===== src/rtl/cpu_types_pkg.sv =====
// Shared CPU types for the decode/execute pipeline slice.
// Word/register types, ALU opcodes and destination-select encoding.
package cpu_types_pkg;

    localparam int WORD_BITS = 32;
    localparam int REG_BITS  = 5;

    typedef logic [WORD_BITS-1:0] word_t;
    typedef logic [REG_BITS-1:0]  regbits_t;

    typedef enum logic [3:0] {
        ALU_SLL  = 4'd0,
        ALU_SRL  = 4'd1,
        ALU_SRA  = 4'd2,
        ALU_ADD  = 4'd3,
        ALU_SUB  = 4'd4,
        ALU_AND  = 4'd5,
        ALU_OR   = 4'd6,
        ALU_XOR  = 4'd7,
        ALU_NOR  = 4'd8,
        ALU_SLT  = 4'd9,
        ALU_SLTU = 4'd10
    } aluop_t;

    typedef enum logic [1:0] {
        RD_RT   = 2'd0,
        RD_RD   = 2'd1,
        RD_LINK = 2'd2
    } regdst_t;

endpackage


===== src/rtl/hazard_detect.sv =====
// Load-use hazard check: a load in EX whose destination is read by the
// instruction in ID. Ports: EX load info in, ID source info in, hazard out.
module hazard_detect #(
    parameter int REG_W = 5
) (
    input  logic             ex_valid,
    input  logic             ex_memrd,
    input  logic [REG_W-1:0] ex_rd,
    input  logic             id_valid,
    input  logic             id_uses_rs,
    input  logic             id_uses_rt,
    input  logic [REG_W-1:0] id_rs,
    input  logic [REG_W-1:0] id_rt,
    output logic             hazard
);

    logic rs_hit;
    logic rt_hit;

    assign rs_hit = id_uses_rs && (ex_rd == id_rs);
    assign rt_hit = id_uses_rt && (ex_rd == id_rt);
    assign hazard = ex_valid && ex_memrd && (ex_rd != '0) && id_valid
                    && (rs_hit || rt_hit);

endmodule


===== src/rtl/id_ex_stage.sv =====
// ID->EX pipeline register with load-use stall, WB bypass, hold and flush.
// Ports: CLK/nRST, en/flush control, id_* decode bundle, wb_* bypass, ex_* out.
module id_ex_stage
    import cpu_types_pkg::*;
#(
    parameter int WORD_W   = 32,
    parameter int REG_W    = 5,
    parameter int CNT_W    = 32,
    parameter int LINK_REG = 31
) (
    input  logic              CLK,
    input  logic              nRST,
    input  logic              en_i,
    input  logic              flush_i,
    input  logic              id_valid_i,
    input  logic [REG_W-1:0]  id_rs_i,
    input  logic [REG_W-1:0]  id_rt_i,
    input  logic [REG_W-1:0]  id_rd_i,
    input  logic              id_uses_rs_i,
    input  logic              id_uses_rt_i,
    input  logic [1:0]        id_regdst_i,
    input  logic              id_regwr_i,
    input  logic              id_memwr_i,
    input  logic              id_memrd_i,
    input  logic              id_alusrc_i,
    input  aluop_t            id_aluop_i,
    input  logic [WORD_W-1:0] id_imm_i,
    input  logic [WORD_W-1:0] id_rdat1_i,
    input  logic [WORD_W-1:0] id_rdat2_i,
    input  logic [WORD_W-1:0] id_npc_i,
    input  logic              wb_regwr_i,
    input  logic [REG_W-1:0]  wb_rd_i,
    input  logic [WORD_W-1:0] wb_wdat_i,
    output logic              stall_o,
    output logic              ex_valid_o,
    output logic [REG_W-1:0]  ex_rs_o,
    output logic [REG_W-1:0]  ex_rt_o,
    output logic [REG_W-1:0]  ex_rd_o,
    output logic              ex_regwr_o,
    output logic              ex_memwr_o,
    output logic              ex_memrd_o,
    output logic              ex_alusrc_o,
    output aluop_t            ex_aluop_o,
    output logic [WORD_W-1:0] ex_imm_o,
    output logic [WORD_W-1:0] ex_rdat1_o,
    output logic [WORD_W-1:0] ex_rdat2_o,
    output logic [WORD_W-1:0] ex_npc_o,
    output logic [CNT_W-1:0]  bubble_cnt_o
);

    logic              hazard;
    logic              flush_pend;
    logic              kill;
    logic              count_bubble;
    logic [REG_W-1:0]  dest;
    logic              regwr_res;
    logic [WORD_W-1:0] byp1;
    logic [WORD_W-1:0] byp2;

    hazard_detect #(.REG_W(REG_W)) u_hazard (
        .ex_valid   (ex_valid_o),
        .ex_memrd   (ex_memrd_o),
        .ex_rd      (ex_rd_o),
        .id_valid   (id_valid_i),
        .id_uses_rs (id_uses_rs_i),
        .id_uses_rt (id_uses_rt_i),
        .id_rs      (id_rs_i),
        .id_rt      (id_rt_i),
        .hazard     (hazard)
    );

    assign stall_o = hazard;

    always_comb begin
        dest = '0;
        case (id_regdst_i)
            RD_RT:   dest = id_rt_i;
            RD_RD:   dest = id_rd_i;
            RD_LINK: dest = REG_W'(LINK_REG);
            default: dest = '0;
        endcase
        // A write to $0 is meaningless; dropping it keeps forwarding quiet.
        regwr_res = id_regwr_i && (dest != '0);
        byp1 = id_rdat1_i;
        byp2 = id_rdat2_i;
        if (wb_regwr_i && (wb_rd_i == id_rs_i) && (id_rs_i != '0))
            byp1 = wb_wdat_i;
        if (wb_regwr_i && (wb_rd_i == id_rt_i) && (id_rt_i != '0))
            byp2 = wb_wdat_i;
        // Flush outranks the hazard, so only hazard-only bubbles count.
        kill = flush_i || flush_pend || hazard;
        count_bubble = hazard && !flush_i && !flush_pend
                       && (bubble_cnt_o != '1);
    end

    always_ff @(posedge CLK or negedge nRST) begin
        if (!nRST) begin
            flush_pend   <= 1'b0;
            bubble_cnt_o <= '0;
            ex_valid_o   <= 1'b0;
            ex_rs_o      <= '0;
            ex_rt_o      <= '0;
            ex_rd_o      <= '0;
            ex_regwr_o   <= 1'b0;
            ex_memwr_o   <= 1'b0;
            ex_memrd_o   <= 1'b0;
            ex_alusrc_o  <= 1'b0;
            ex_aluop_o   <= ALU_SLL;
            ex_imm_o     <= '0;
            ex_rdat1_o   <= '0;
            ex_rdat2_o   <= '0;
            ex_npc_o     <= '0;
        end else if (!en_i) begin
            if (flush_i)
                flush_pend <= 1'b1;
        end else begin
            flush_pend <= 1'b0;
            if (count_bubble)
                bubble_cnt_o <= bubble_cnt_o + 1'b1;
            if (kill) begin
                ex_valid_o  <= 1'b0;
                ex_rs_o     <= '0;
                ex_rt_o     <= '0;
                ex_rd_o     <= '0;
                ex_regwr_o  <= 1'b0;
                ex_memwr_o  <= 1'b0;
                ex_memrd_o  <= 1'b0;
                ex_alusrc_o <= 1'b0;
                ex_aluop_o  <= ALU_SLL;
                ex_imm_o    <= '0;
                ex_rdat1_o  <= '0;
                ex_rdat2_o  <= '0;
                ex_npc_o    <= '0;
            end else begin
                ex_valid_o  <= id_valid_i;
                ex_rs_o     <= id_rs_i;
                ex_rt_o     <= id_rt_i;
                ex_rd_o     <= dest;
                ex_regwr_o  <= regwr_res;
                ex_memwr_o  <= id_memwr_i;
                ex_memrd_o  <= id_memrd_i;
                ex_alusrc_o <= id_alusrc_i;
                ex_aluop_o  <= id_aluop_i;
                ex_imm_o    <= id_imm_i;
                ex_rdat1_o  <= byp1;
                ex_rdat2_o  <= byp2;
                ex_npc_o    <= id_npc_i;
            end
        end
    end

endmodule


===== config.mk =====
export PLATFORM = asap7
export DESIGN_NAME = id_ex_stage
export DESIGN_NICKNAME = d
export VERILOG_FILES = /design/src/rtl/cpu_types_pkg.sv /design/src/rtl/hazard_detect.sv /design/src/rtl/id_ex_stage.sv
export SDC_FILE = /design/constraint.sdc
export NUM_CORES = 1
export LEC_CHECK = 0
export CORE_AREA = 2 2 17.1 17.3
export CORNER = BC
export DETAILED_ROUTE_END_ITERATION = 8
export DIE_AREA = 0 0 19.1 19.3
export DONT_BUFFER_PORTS = 1
export PLACE_DENSITY_LB_ADDON = 0.05
export SYNTH_ARGS = -nofsm -noshare
export SYNTH_HDL_FRONTEND = slang
export SYNTH_SLANG_ARGS = --single-unit

===== constraint.sdc =====
# times in ps, capacitances in fF
create_clock -name CLK -period 410 [get_ports CLK]
set_clock_uncertainty 20 [all_clocks]
set_input_delay 82 -clock CLK [delete_from_list [all_inputs] [get_ports CLK]]
set_output_delay 82 -clock CLK [all_outputs]
set_load 1 [all_outputs]

### Yosys cells after proc, flatten, opt, wreduce, memory -nomap -nowiden

Cells that the tools add are included.

* eq/ne operators: 7
* add/sub/neg operators: 1
* muxes and demuxes: 18
* reduce and logical (&&, ||, !) cells: 26

Operators by type and width (count)
* 2-to-1 mux 32 bit: 6
* adder 32 x 1 -> 32 bit (second input constant): 1
* != test 32 bit (second input constant): 1
* equality test 5 bit: 4
* nonzero test 5 bit: 4
* 2-to-1 mux 5 bit: 3
* one-hot mux 5 bit (3 select lines): 1
* logical AND 1 bit: 14
* 2-to-1 mux 1 bit: 7
* 2-to-1 mux 4 bit: 1
* logical OR 1 bit: 3
* equality test 2 x 1 -> 1 bit (second input constant): 1
* equality test 2 bit (second input constant): 1
* zero test 1 bit: 2
* zero test 2 bit: 1
* AND reduction 2 bit: 1
* nonzero test 2 bit: 1

* word-level logic and storage cells: 67
* input port bits: 198
* register bits after elaboration: 185
* output and inout port bits: 185

### Longest topological paths before layout

Gate-level depths: netlist (run 1).

* depth in word-level cells: 8
* depth in mapped cells: 8

### Cells and area by module

A second synthesis (run 1) with hierarchy kept.

* cells, all modules: 849
* area, all modules: 130.301 um^2

By module, submodules not included
* id_ex_stage: sequential area each 70.130 um^2, area an instance 127.881 um^2, times used 1, cells each 832
* hazard_detect: sequential area each 0.000 um^2, area an instance 2.420 um^2, times used 1, cells each 17

### Worst setup path before layout (run 1)

No wires, ideal clock.

* path type: input-to-reg
* start point: input id_rt_i[4]
* end point: register ex_rdat1_o[11]
* data arrival time: 245.1 ps
* library setup time: 14.7 ps
* buffers on the path: 2
* required time: 375.3 ps
* cell stages on the path: 8
* slack: 130.2 ps
* cells stage by stage: OA22x2 -> AND5x2 -> AOI22x1 -> OR2x2 -> AND4x2 -> BUFx12f -> BUFx6f -> AO22x2

* cells in the longest elaborated chain, start to end: 6

Ends and longest elaborated chain
* from (decl): RTL line id_ex_stage.sv:17 `input logic [REG_W-1:0] id_rt_i,`
* equality test 5 bit: RTL line hazard_detect.sv:21 `assign rt_hit = id_uses_rt && (ex_rd == id_rt);`
* logical AND 1 bit: RTL line hazard_detect.sv:21
* logical OR 1 bit: RTL line hazard_detect.sv:23 `&& (rs_hit || rt_hit);`
* logical AND 1 bit: RTL line hazard_detect.sv:23
* logical OR 1 bit: RTL line id_ex_stage.sv:91 `kill = flush_i || flush_pend || hazard;`
* 2-to-1 mux 32 bit: RTL line id_ex_stage.sv:120 `if (kill) begin`
* to (signal assigned): RTL line id_ex_stage.sv:145 `ex_rdat1_o <= byp1;`
* to (decl): RTL line id_ex_stage.sv:45 `output logic [WORD_W-1:0] ex_rdat1_o,`

Every way passes these cells.
A chain may end at the register's enable or synchronous reset.

### Worst setup path in the final report (run 1)

* start point: register ex_rd_o[0]
* end point: output stall_o

* cells in the longest elaborated chain, start to end: 4

Ends and longest elaborated chain
* from (decl): RTL line id_ex_stage.sv:38 `output logic [REG_W-1:0] ex_rd_o,`
* from (signal assigned): RTL line id_ex_stage.sv:138 `ex_rd_o <= dest;`
* equality test 5 bit (tied with other cells): RTL line hazard_detect.sv:20 `assign rs_hit = id_uses_rs && (ex_rd == id_rs);`
* logical AND 1 bit (on tied branches): RTL line hazard_detect.sv:20, hazard_detect.sv:21, hazard_detect.sv:22
* logical OR 1 bit or logical AND 1 bit (tied branches): RTL line hazard_detect.sv:23, hazard_detect.sv:22
* logical AND 1 bit (*): RTL line hazard_detect.sv:23
* to (decl): RTL line id_ex_stage.sv:34 `output logic stall_o,`

Mark *: on every way between the ends. The rest lies on a longest branch, timed or not.

==> results of run 1 <==
routing by layer:
layer	share of wire (%)	GRT usage (%)
M2	29	22.0
M3	40	19.7
M4	21	9.35
M5	10	6.02
M6	0	0
M7	0	0
layout make-up:
| type | instances | area share [%] |
|---|---|---|
| well taps | 112 | 2.12 |
| tie cells | 185 | 5.25 |
| repair buffers | 93 | 4.66 |
| multi-input cells | 431 | 32.6 |
| inverters | 197 | 5.60 |
| clock inverters | 13 | 1.78 |
| flip-flops and latches | 185 | 45.5 |
| clock buffers | 19 | 2.49 |
power by group through the flow:
stage | clock, mW | sequential [mW] | combinational (mW)
after floorplan | 0 | 0.545 | 0.151
after global placement | 0 | 0.546 | 0.165
after detailed placement | 0 | 0.547 | 0.166
after CTS | 0.586 | 0.536 | 0.198
after global routing | 0.604 | 0.537 | 0.209
final | 0.582 | 0.536 | 0.199
metrics by stage:
stage / power, mW / hold slack [ps]
2_1_floorplan: 0.696 / 19.7
3_3_place_gp: 0.711 / 21.3
3_5_place_dp: 0.712 / 21.2
4_1_cts: 1.32 / 5.76
5_1_grt: 1.35 / 2.66
6_report: 1.32 / 6.07
how the worst max path moves through the flow:
stage                     depth (start not counted)        endpoint  slack (ps)
after floorplan                                   8  ex_rdat1_o[11]         130
after CTS                                         5         stall_o          82
after global placement                            7    ex_npc_o[23]         101
final                                             5         stall_o          82
after global routing                              5         stall_o          76
after detailed placement                          7    ex_npc_o[21]         100
cells in the mapped netlist, types with 4 or more instances:
master       count  area, sq um
AND3x1          14         1.22
AND4x1          10         1.02
OR3x1            6        0.525
OR4x1           11         1.12
BUFx6f           8         1.17
OR2x2            4        0.350
XNOR2x2         14         2.25
OR5x1            5        0.583
XOR2x2           6        0.962
NOR2x1          14         1.22
INVx1          197         8.62
BUFx2           36         2.62
AO21x1          72         6.30
OA21x2          14         1.43
XNOR2x1         17         2.97
AND2x2          70         6.12
DFFASRHQNx1    185         70.1
AO22x2          80         11.7
NAND2x1          5        0.437
AO22x1          72         9.45
sequential cells by signal (all words and copies together) (netlist names), 5 cells and up:
name	count
bubble_cnt_o	32
ex_imm_o	32
ex_npc_o	32
ex_rdat1_o	32
ex_rdat2_o	32
ex_rd_o	5
ex_rs_o	5
ex_rt_o	5
what timing repair did:
item | CTS | global route
setup buffers | 0 | 0
setup endpoints to repair | 0 | 0
hold buffers | 85 | 0
hold endpoints to repair | 269 | 0
cells by family after synthesis:
kind of cell | after synthesis
and+or+nand+nor | 147
xor gates and xnor gates | 37
DFF | 185
buffers and inverters | 244
AOI/OAI and AO/OA | 247
other | 1
==> metrics.txt, run 1 <==
min-delay src id_imm_i[28]; Site Rows 56; H-tree depth 4; Leak just under 70 nW; DP Worst Slack 100 ps; adder-cell share of the synthesized area 0%; Final #Nets around 1300; worst setup path start ex_rd_o[0]; worst-margin pin slew ~460 ps; TritonCTS Sinks about 190; vias in the first global route 8260; register area share after synthesis 52.6%; Slew Limit Headroom -44.8%; dpl cell area about 140 sq um; Compound-Gate Fraction of Synth Area 22.7%; gr ovfl total 0; ys async rst share 100%; CP Data Required Time 308 ps; Skew-Pair Late Insertion Delay 66 ps; layout cell share with drive strength beyond 1 28.5%; Arr. time, crit path about 230 ps; ANT cells 0; layout overhead on the synthesized area 15.7%; GRT Util Overall 11.4%; Seq cells post-synth 185; die area between 300 and 400 sq um; Sw Pwr 419 uW; clock buffer depth 2; wl on M2 1050 microns; GP Congestion 0.569; Post-Synthesis Cells 861; Worst Setup End Kind output pin; max-cap viol count 0; Hold Path Depth 2; Storage cell area 70.1 sq um; final setup vio count 0; final setup margin 82.2 ps; Worst R2R Start ex_rd_o[0]; simple-gate area share of the yosys netlist between 10% and 20%; area of the multi-input gates 50.2 sq um; commonest cells after routing, fill and taps aside 196 x INVx1, 185 x DFFASRHQNx1, 185 x TIEHIx1, 84 x BUFx2, 80 x AO22x2; Clk pwr share 44.2%; clock root cell BUFx4; wire per inst around 2.9 microns; I/O Buffers 0; Max Transition Viols Final 101; crit-path cells XOR2x2, AND5x2, AOI22x1, OR2x2, INVx1; RSZ-0062 raised after global routing no; cts bufs inserted 17; I/O pins 383; reg-to-reg slack, setup 108 ps; routed wl M3 approximately 1500 microns; TritonRoute pass-1 iters 4; number of DRC markers in iteration 0 283; fin area 154 sq um; fill cell count between 1000 and 1500; status finished with violations; Min Clock Period, post-route between 300 and 400 ps; pin count of the biggest net entering global routing roughly 190; Power Dens Cells 8550 nW/um^2; crit-path max FO 5; Die Width 19.1 microns; Finished Core Util 67.9%; maximum clock rate 3050 MHz; Detailed Route WL 3640 microns; worst min path class input pin to register; CP peak stage delay 54 ps; largest family of logic cells by synthesized area compound AO/OA/AOI/OAI gates; peak supply drop roughly 3400 uV; Post-DRT Antenna Nets 0; post-synthesis xor/xnor area fraction 4.64%; commonest non-fill, non-tap cell in the layout INVx1; Flop pwr share around two fifths; HPWL after DPL 2750 microns; nature of the critical path startpoint register; setup TNS 0 ps; vias 9291; combinational power share 15.1%; R2R cell count 7; placed cells 1118; Hold Crit Endpoint ex_imm_o[28]; CTS tree done; commonest register cell after synthesis DFFASRHQNx1; YS warnings 1; Sw Share around a third; RR Endpoint ex_rdat1_o[25]; Yosys cell types 35; M4 WL 758 microns; die height slightly below 20 microns; Post-Syn Area about 130 sq um; core area 227 sq um; first-pass GRT wire length 5130 microns; Crit-path slowest cell DFFASRHQNx1; final period utilization 79.9%; final hold vios 0; final non-filler cell total 1235; CP delay by family, top flip-flops; Initial Util 58.7%; clock slew at reported path FFs 16 ps; WP buf/inv 1; CP Class register to output pin; DR vias/cell 7.52; failing checks max-slew violations; DRC viols 0; Internal Power 898 uW; Mean Syn Cell Area ~0.15 sq um
No activity file was read; power rests on OpenSTA's default activity.
==> inputs of run 2 (changes only) <==
- clock period: 410 -> 325 ps (I/O delays scaled with it)
==> metrics.txt, run 2 (synthesized netlist as in run 1, its figures left out) <==
CP Class register to output pin; pin count of the biggest net entering global routing 186; Initial Util 58.7%; final setup margin 14.9 ps; crit-path max FO 5; Design Power 1.73 mW; clock root cell BUFx4; RR Endpoint ex_npc_o[6]; GRT Util Overall a little under an eighth; Die Width 19.1 microns; clock buffer depth 2; RSZ-0062 raised after global routing no; ANT cells 0; DRC viols 0; Worst Setup End Kind output pin; nature of the critical path startpoint register; vias approximately 10000; H-tree depth 4; Site Rows 56; die height 19.3 microns; I/O pins ~380; HPWL after DPL 2740 microns; Final #Nets 1519; setup TNS 0 ps; commonest cells after routing, fill and taps aside 289 x BUFx2, 196 x INVx1, 185 x DFFASRHQNx1, 185 x TIEHIx1, 80 x AO22x2; TritonRoute pass-1 iters 4; final setup vio count 0; Min Clock Period, post-route 310 ps; Leak 78.4 nW; worst min path class input pin to register; Arr. time, crit path around 230 ps; Worst R2R Start ex_rd_o[0]; worst-margin pin slew 211 ps; R2R cell count 8; vias in the first global route just over 9000; CP Data Required Time 240 ps; DR vias/cell between 7 and 8; worst setup path endpoint stall_o; max-cap viol count 0; DP Worst Slack 36.0 ps; first-pass GRT wire length 5430 microns; GP Congestion between 0.5 and 0.6; number of DRC markers in iteration 0 345; Detailed Route WL 3930 microns; layout cell share with drive strength beyond 1 39.8%; Post-DRT Antenna Nets 0; wire per inst 2.72 microns; Hold Slack between 2 and 3 ps; I/O Buffers 0; Slew Limit Headroom 34.2%; peak supply drop 4370 uV; core area 227 sq um; cts bufs inserted 17; TritonCTS Sinks roughly 190; gr ovfl total 0; reg-to-reg slack, setup 21 ps; maximum clock rate 3230 MHz; final hold vios 0; Max Transition Viols Final 0; Power Dens Cells 10200 nW/um^2; clock slew at reported path FFs about 16 ps; Skew-Pair Late Insertion Delay 65 ps; status completed; commonest non-fill, non-tap cell in the layout BUFx2; layout overhead on the synthesized area 27.6%; die area roughly 370 sq um; final period utilization a little over nine tenths; worst setup path start ex_rd_o[0]; CTS tree done
-- run 2: how the worst min path moves through the flow --
| stage | startpoint | endpoint | slack (ps) | depth (start not counted) |
|---|---|---|---|---|
| 3_3_place_gp | bubble_cnt_o[15] | bubble_cnt_o[15] | 21 | 1 |
| 6_report | id_rs_i[4] | ex_rs_o[4] | 3 | 3 |
| 3_5_place_dp | bubble_cnt_o[23] | bubble_cnt_o[23] | 22 | 1 |
| 2_1_floorplan | bubble_cnt_o[6] | bubble_cnt_o[6] | 20 | 1 |
| 4_1_cts | id_rdat2_i[9] | ex_rdat2_o[9] | -5 | 2 |
| 5_1_grt | id_rs_i[4] | ex_rs_o[4] | -0.7 | 3 |
-- run 2: final cells by class --
| class | instances | area (sq um) |
|---|---|---|
| Clock buffer | 19 | 3.78 |
| Clock inverter | 12 | 2.90 |
| Fill cell | 1045 | 56.9 |
| Inverter | 197 | 8.63 |
| Multi-Input combinational cell | 431 | 50.2 |
| Sequential cell | 185 | 70.1 |
| Tap cell | 112 | 3.27 |
| Tie cell | 185 | 8.09 |
| Timing Repair Buffer | 304 | 23.1 |
-- run 2: per-layer routing --
| metal | up-vias | GRT usage [%] | routed length (microns) |
|---|---|---|---|
| M7 | - | 0 | 0 |
| M2 | 5442 | 23.8 | 1100 |
| M1 | 3556 | - | - |
| M6 | 0 | 0.181 | 6 |
| M5 | 4 | 5.65 | 338 |
| M4 | 239 | 8.45 | 785 |
| M3 | 1185 | 20.9 | 1700 |
-- run 2: power breakdown --
| part | leakage (nW) | switching (mW) | total, mW | internal (mW) |
|---|---|---|---|---|
| sequential | 20.3 | 0.0191 | 0.676 | 0.657 |
| clock | 4.81 | 0.371 | 0.733 | 0.361 |
| combinational | 53.3 | 0.166 | 0.322 | 0.156 |
| total | 78.4 | 0.556 | 1.73 | 1.17 |
-- run 2: metrics by stage --
step / cell area (sq um) / utilization [%] / cells
final: 170 / 74.9 / 1445
after detailed placement: 142 / 62.5 / 1123
after CTS: 165 / 72.9 / 1386
after floorplan: 141 / - / 1045
after global placement: 142 / 62.5 / 1123
after global routing: 170 / 74.9 / 1445
-- run 2: what timing repair did --
item,4_1_cts,5_1_grt
hold buffers,232,58
endpoints found under the hold margin,338,83
setup buffers,0,0
-- run 2: critical path, cell delays in order (launching register included) --
cell,delay [ps]
DFFASRHQNx1,54
XOR2x2,30
AND5x2,30
AOI22x1,16
OR2x2,21
INVx1,9
==> inputs of run 3 (changes only) <==
- clock period: 325 -> 305 ps (I/O delays scaled with it)
==> metrics.txt, run 3 (synthesized netlist as in run 1, its figures left out) <==
status completed; Die Width 19.1 microns; CP Class register to register; fill cell count 983; crit-path cells XOR2x2, AND5x2, AOI22x1, OR2x2, AND4x2, BUFx6f, AO22x1, BUFx2; I/O Buffers 0; CP Data Required Time 334 ps; Crit-path slowest cell DFFASRHQNx1; Skew-Pair Late Insertion Delay ~64 ps; Slew Limit Headroom 38.0%; HPWL after DPL 2670 microns; core area approximately 230 sq um; Worst R2R Start ex_rd_o[0]; die height just under 20 microns; layout overhead on the synthesized area 32.2%; placed cells 1119; gr ovfl total 0; H-tree depth 4; Site Rows 56; pin count of the biggest net entering global routing 186; vias 10900; cts bufs inserted 17; Storage cell area approximately 70 sq um; crit-path max FO 78; final period utilization 97.4%; Initial Util 58.7%; TritonCTS Sinks 185; max-cap viol count 0; Leak 81.9 nW; Design Power approximately 1.9 mW; first-pass GRT wire length ~5400 microns; final setup margin about 8.0 ps; GP Congestion 0.580; ANT cells 0; final hold vios 0; DRC viols 0; GRT Util Overall 11.7%; setup TNS 0 ps; Detailed Route WL 4070 microns; maximum clock rate 3370 MHz; wire per inst 2.66 microns; worst setup path endpoint ex_imm_o[3]; Finished Core Util 77.6%; number of DRC markers in iteration 0 about 330; DP Worst Slack 27.4 ps; TritonRoute pass-1 iters 4; worst-margin pin slew 198 ps; Final #Nets 1605; die area 369 sq um; I/O pins 383; CP peak stage delay 54 ps; clock buffer depth 2; vias in the first global route slightly above 9000; Arr. time, crit path 326 ps; peak supply drop around 4900 uV; clock slew at reported path FFs between 15 and 20 ps; layout cell share with drive strength beyond 1 43.5%; nature of the critical path startpoint register; worst setup path start ex_rd_o[0]; final non-filler cell total ~1500; Max Transition Viols Final 0; Power Dens Cells 10600 nW/um^2; RR Endpoint ex_imm_o[3]; Worst Setup End Kind register; R2R cell count 8; reg-to-reg slack, setup 8 ps; CTS tree done; Min Clock Period, post-route 297 ps; commonest non-fill, non-tap cell in the layout BUFx2; final setup vio count 0; worst min path class input pin to async pin; DR vias/cell between 7 and 8; clock root cell BUFx4; Post-DRT Antenna Nets 0; RSZ-0062 raised after global routing no; commonest cells after routing, fill and taps aside 379 x BUFx2, 196 x INVx1, 185 x DFFASRHQNx1, 185 x TIEHIx1, 80 x AO22x2; area of the multi-input gates 50.2 sq um
## run 3: changes by cell type in the layout (fill, tap and decap cells not counted), sizes merged
cell  delta
BUF     +86
INV      +1
## run 3: area by class of cell
cell class | instances | area share (%)
clock buffers | 19 | 2.09
clock inverters | 13 | 1.66
inverters | 197 | 4.90
multi-input cells | 431 | 28.5
flip-flops and latches | 185 | 39.8
well taps | 112 | 1.85
tie cells | 185 | 4.60
repair buffers | 390 | 16.6
## run 3: worst min-delay path by stage
stage                     from              end  slack, ps  cells past startpoint
2_1_floorplan  bubble_cnt_o[6]  bubble_cnt_o[6]         20                      1
3_3_place_gp   bubble_cnt_o[6]  bubble_cnt_o[6]         21                      1
3_5_place_dp   bubble_cnt_o[6]  bubble_cnt_o[6]         22                      1
4_1_cts         id_rdat1_i[31]   ex_rdat1_o[31]        -11                      2
5_1_grt          wb_wdat_i[12]   ex_rdat2_o[12]       -0.2                      3
6_report                  nRST     ex_npc_o[17]          3                      3
## run 3: metal layers
metal | vias up | routed length (microns) | part of all wire [%] | global-route usage [%]
M1 | 3729 | - | - | -
M2 | 5721 | 1100 | 27 | 23.0
M3 | 1246 | 1810 | 44 | 21.4
M4 | 240 | 858 | 21 | 8.99
M5 | 2 | 301 | 7.4 | 5.05
M6 | 0 | 0 | 0 | 0
M7 | - | 0 | 0 | 0
## run 3: worst max-delay path: cells and delay by family (launching register included)
family	cells	cell delay (ps)
AND/OR/NAND/NOR	3	70
flip-flops	1	54
buffers and inverters	2	40
AO/OA/AOI/OAI	2	39
XOR/XNOR	1	27
## run 3: through the flow
stage               hold WS, ps  area (sq um)
finish                     2.62           176
global route             -0.244           176
CTS                       -10.5           165
detailed placement         22.1           141
global placement           21.1           141
floorplan                  19.7           141
## run 3: report_power, final
group	switching, mW	internal [mW]	total [mW]
registers	0.0206	0.700	0.721
logic	0.185	0.186	0.372
clock network	0.396	0.374	0.771
## run 3: repair_timing
action                                 4_1_cts  5_1_grt
setup endpoints to repair                    1        0
endpoints found under the hold margin      338      164
setup buffers                                1        0
hold buffers                               231      148
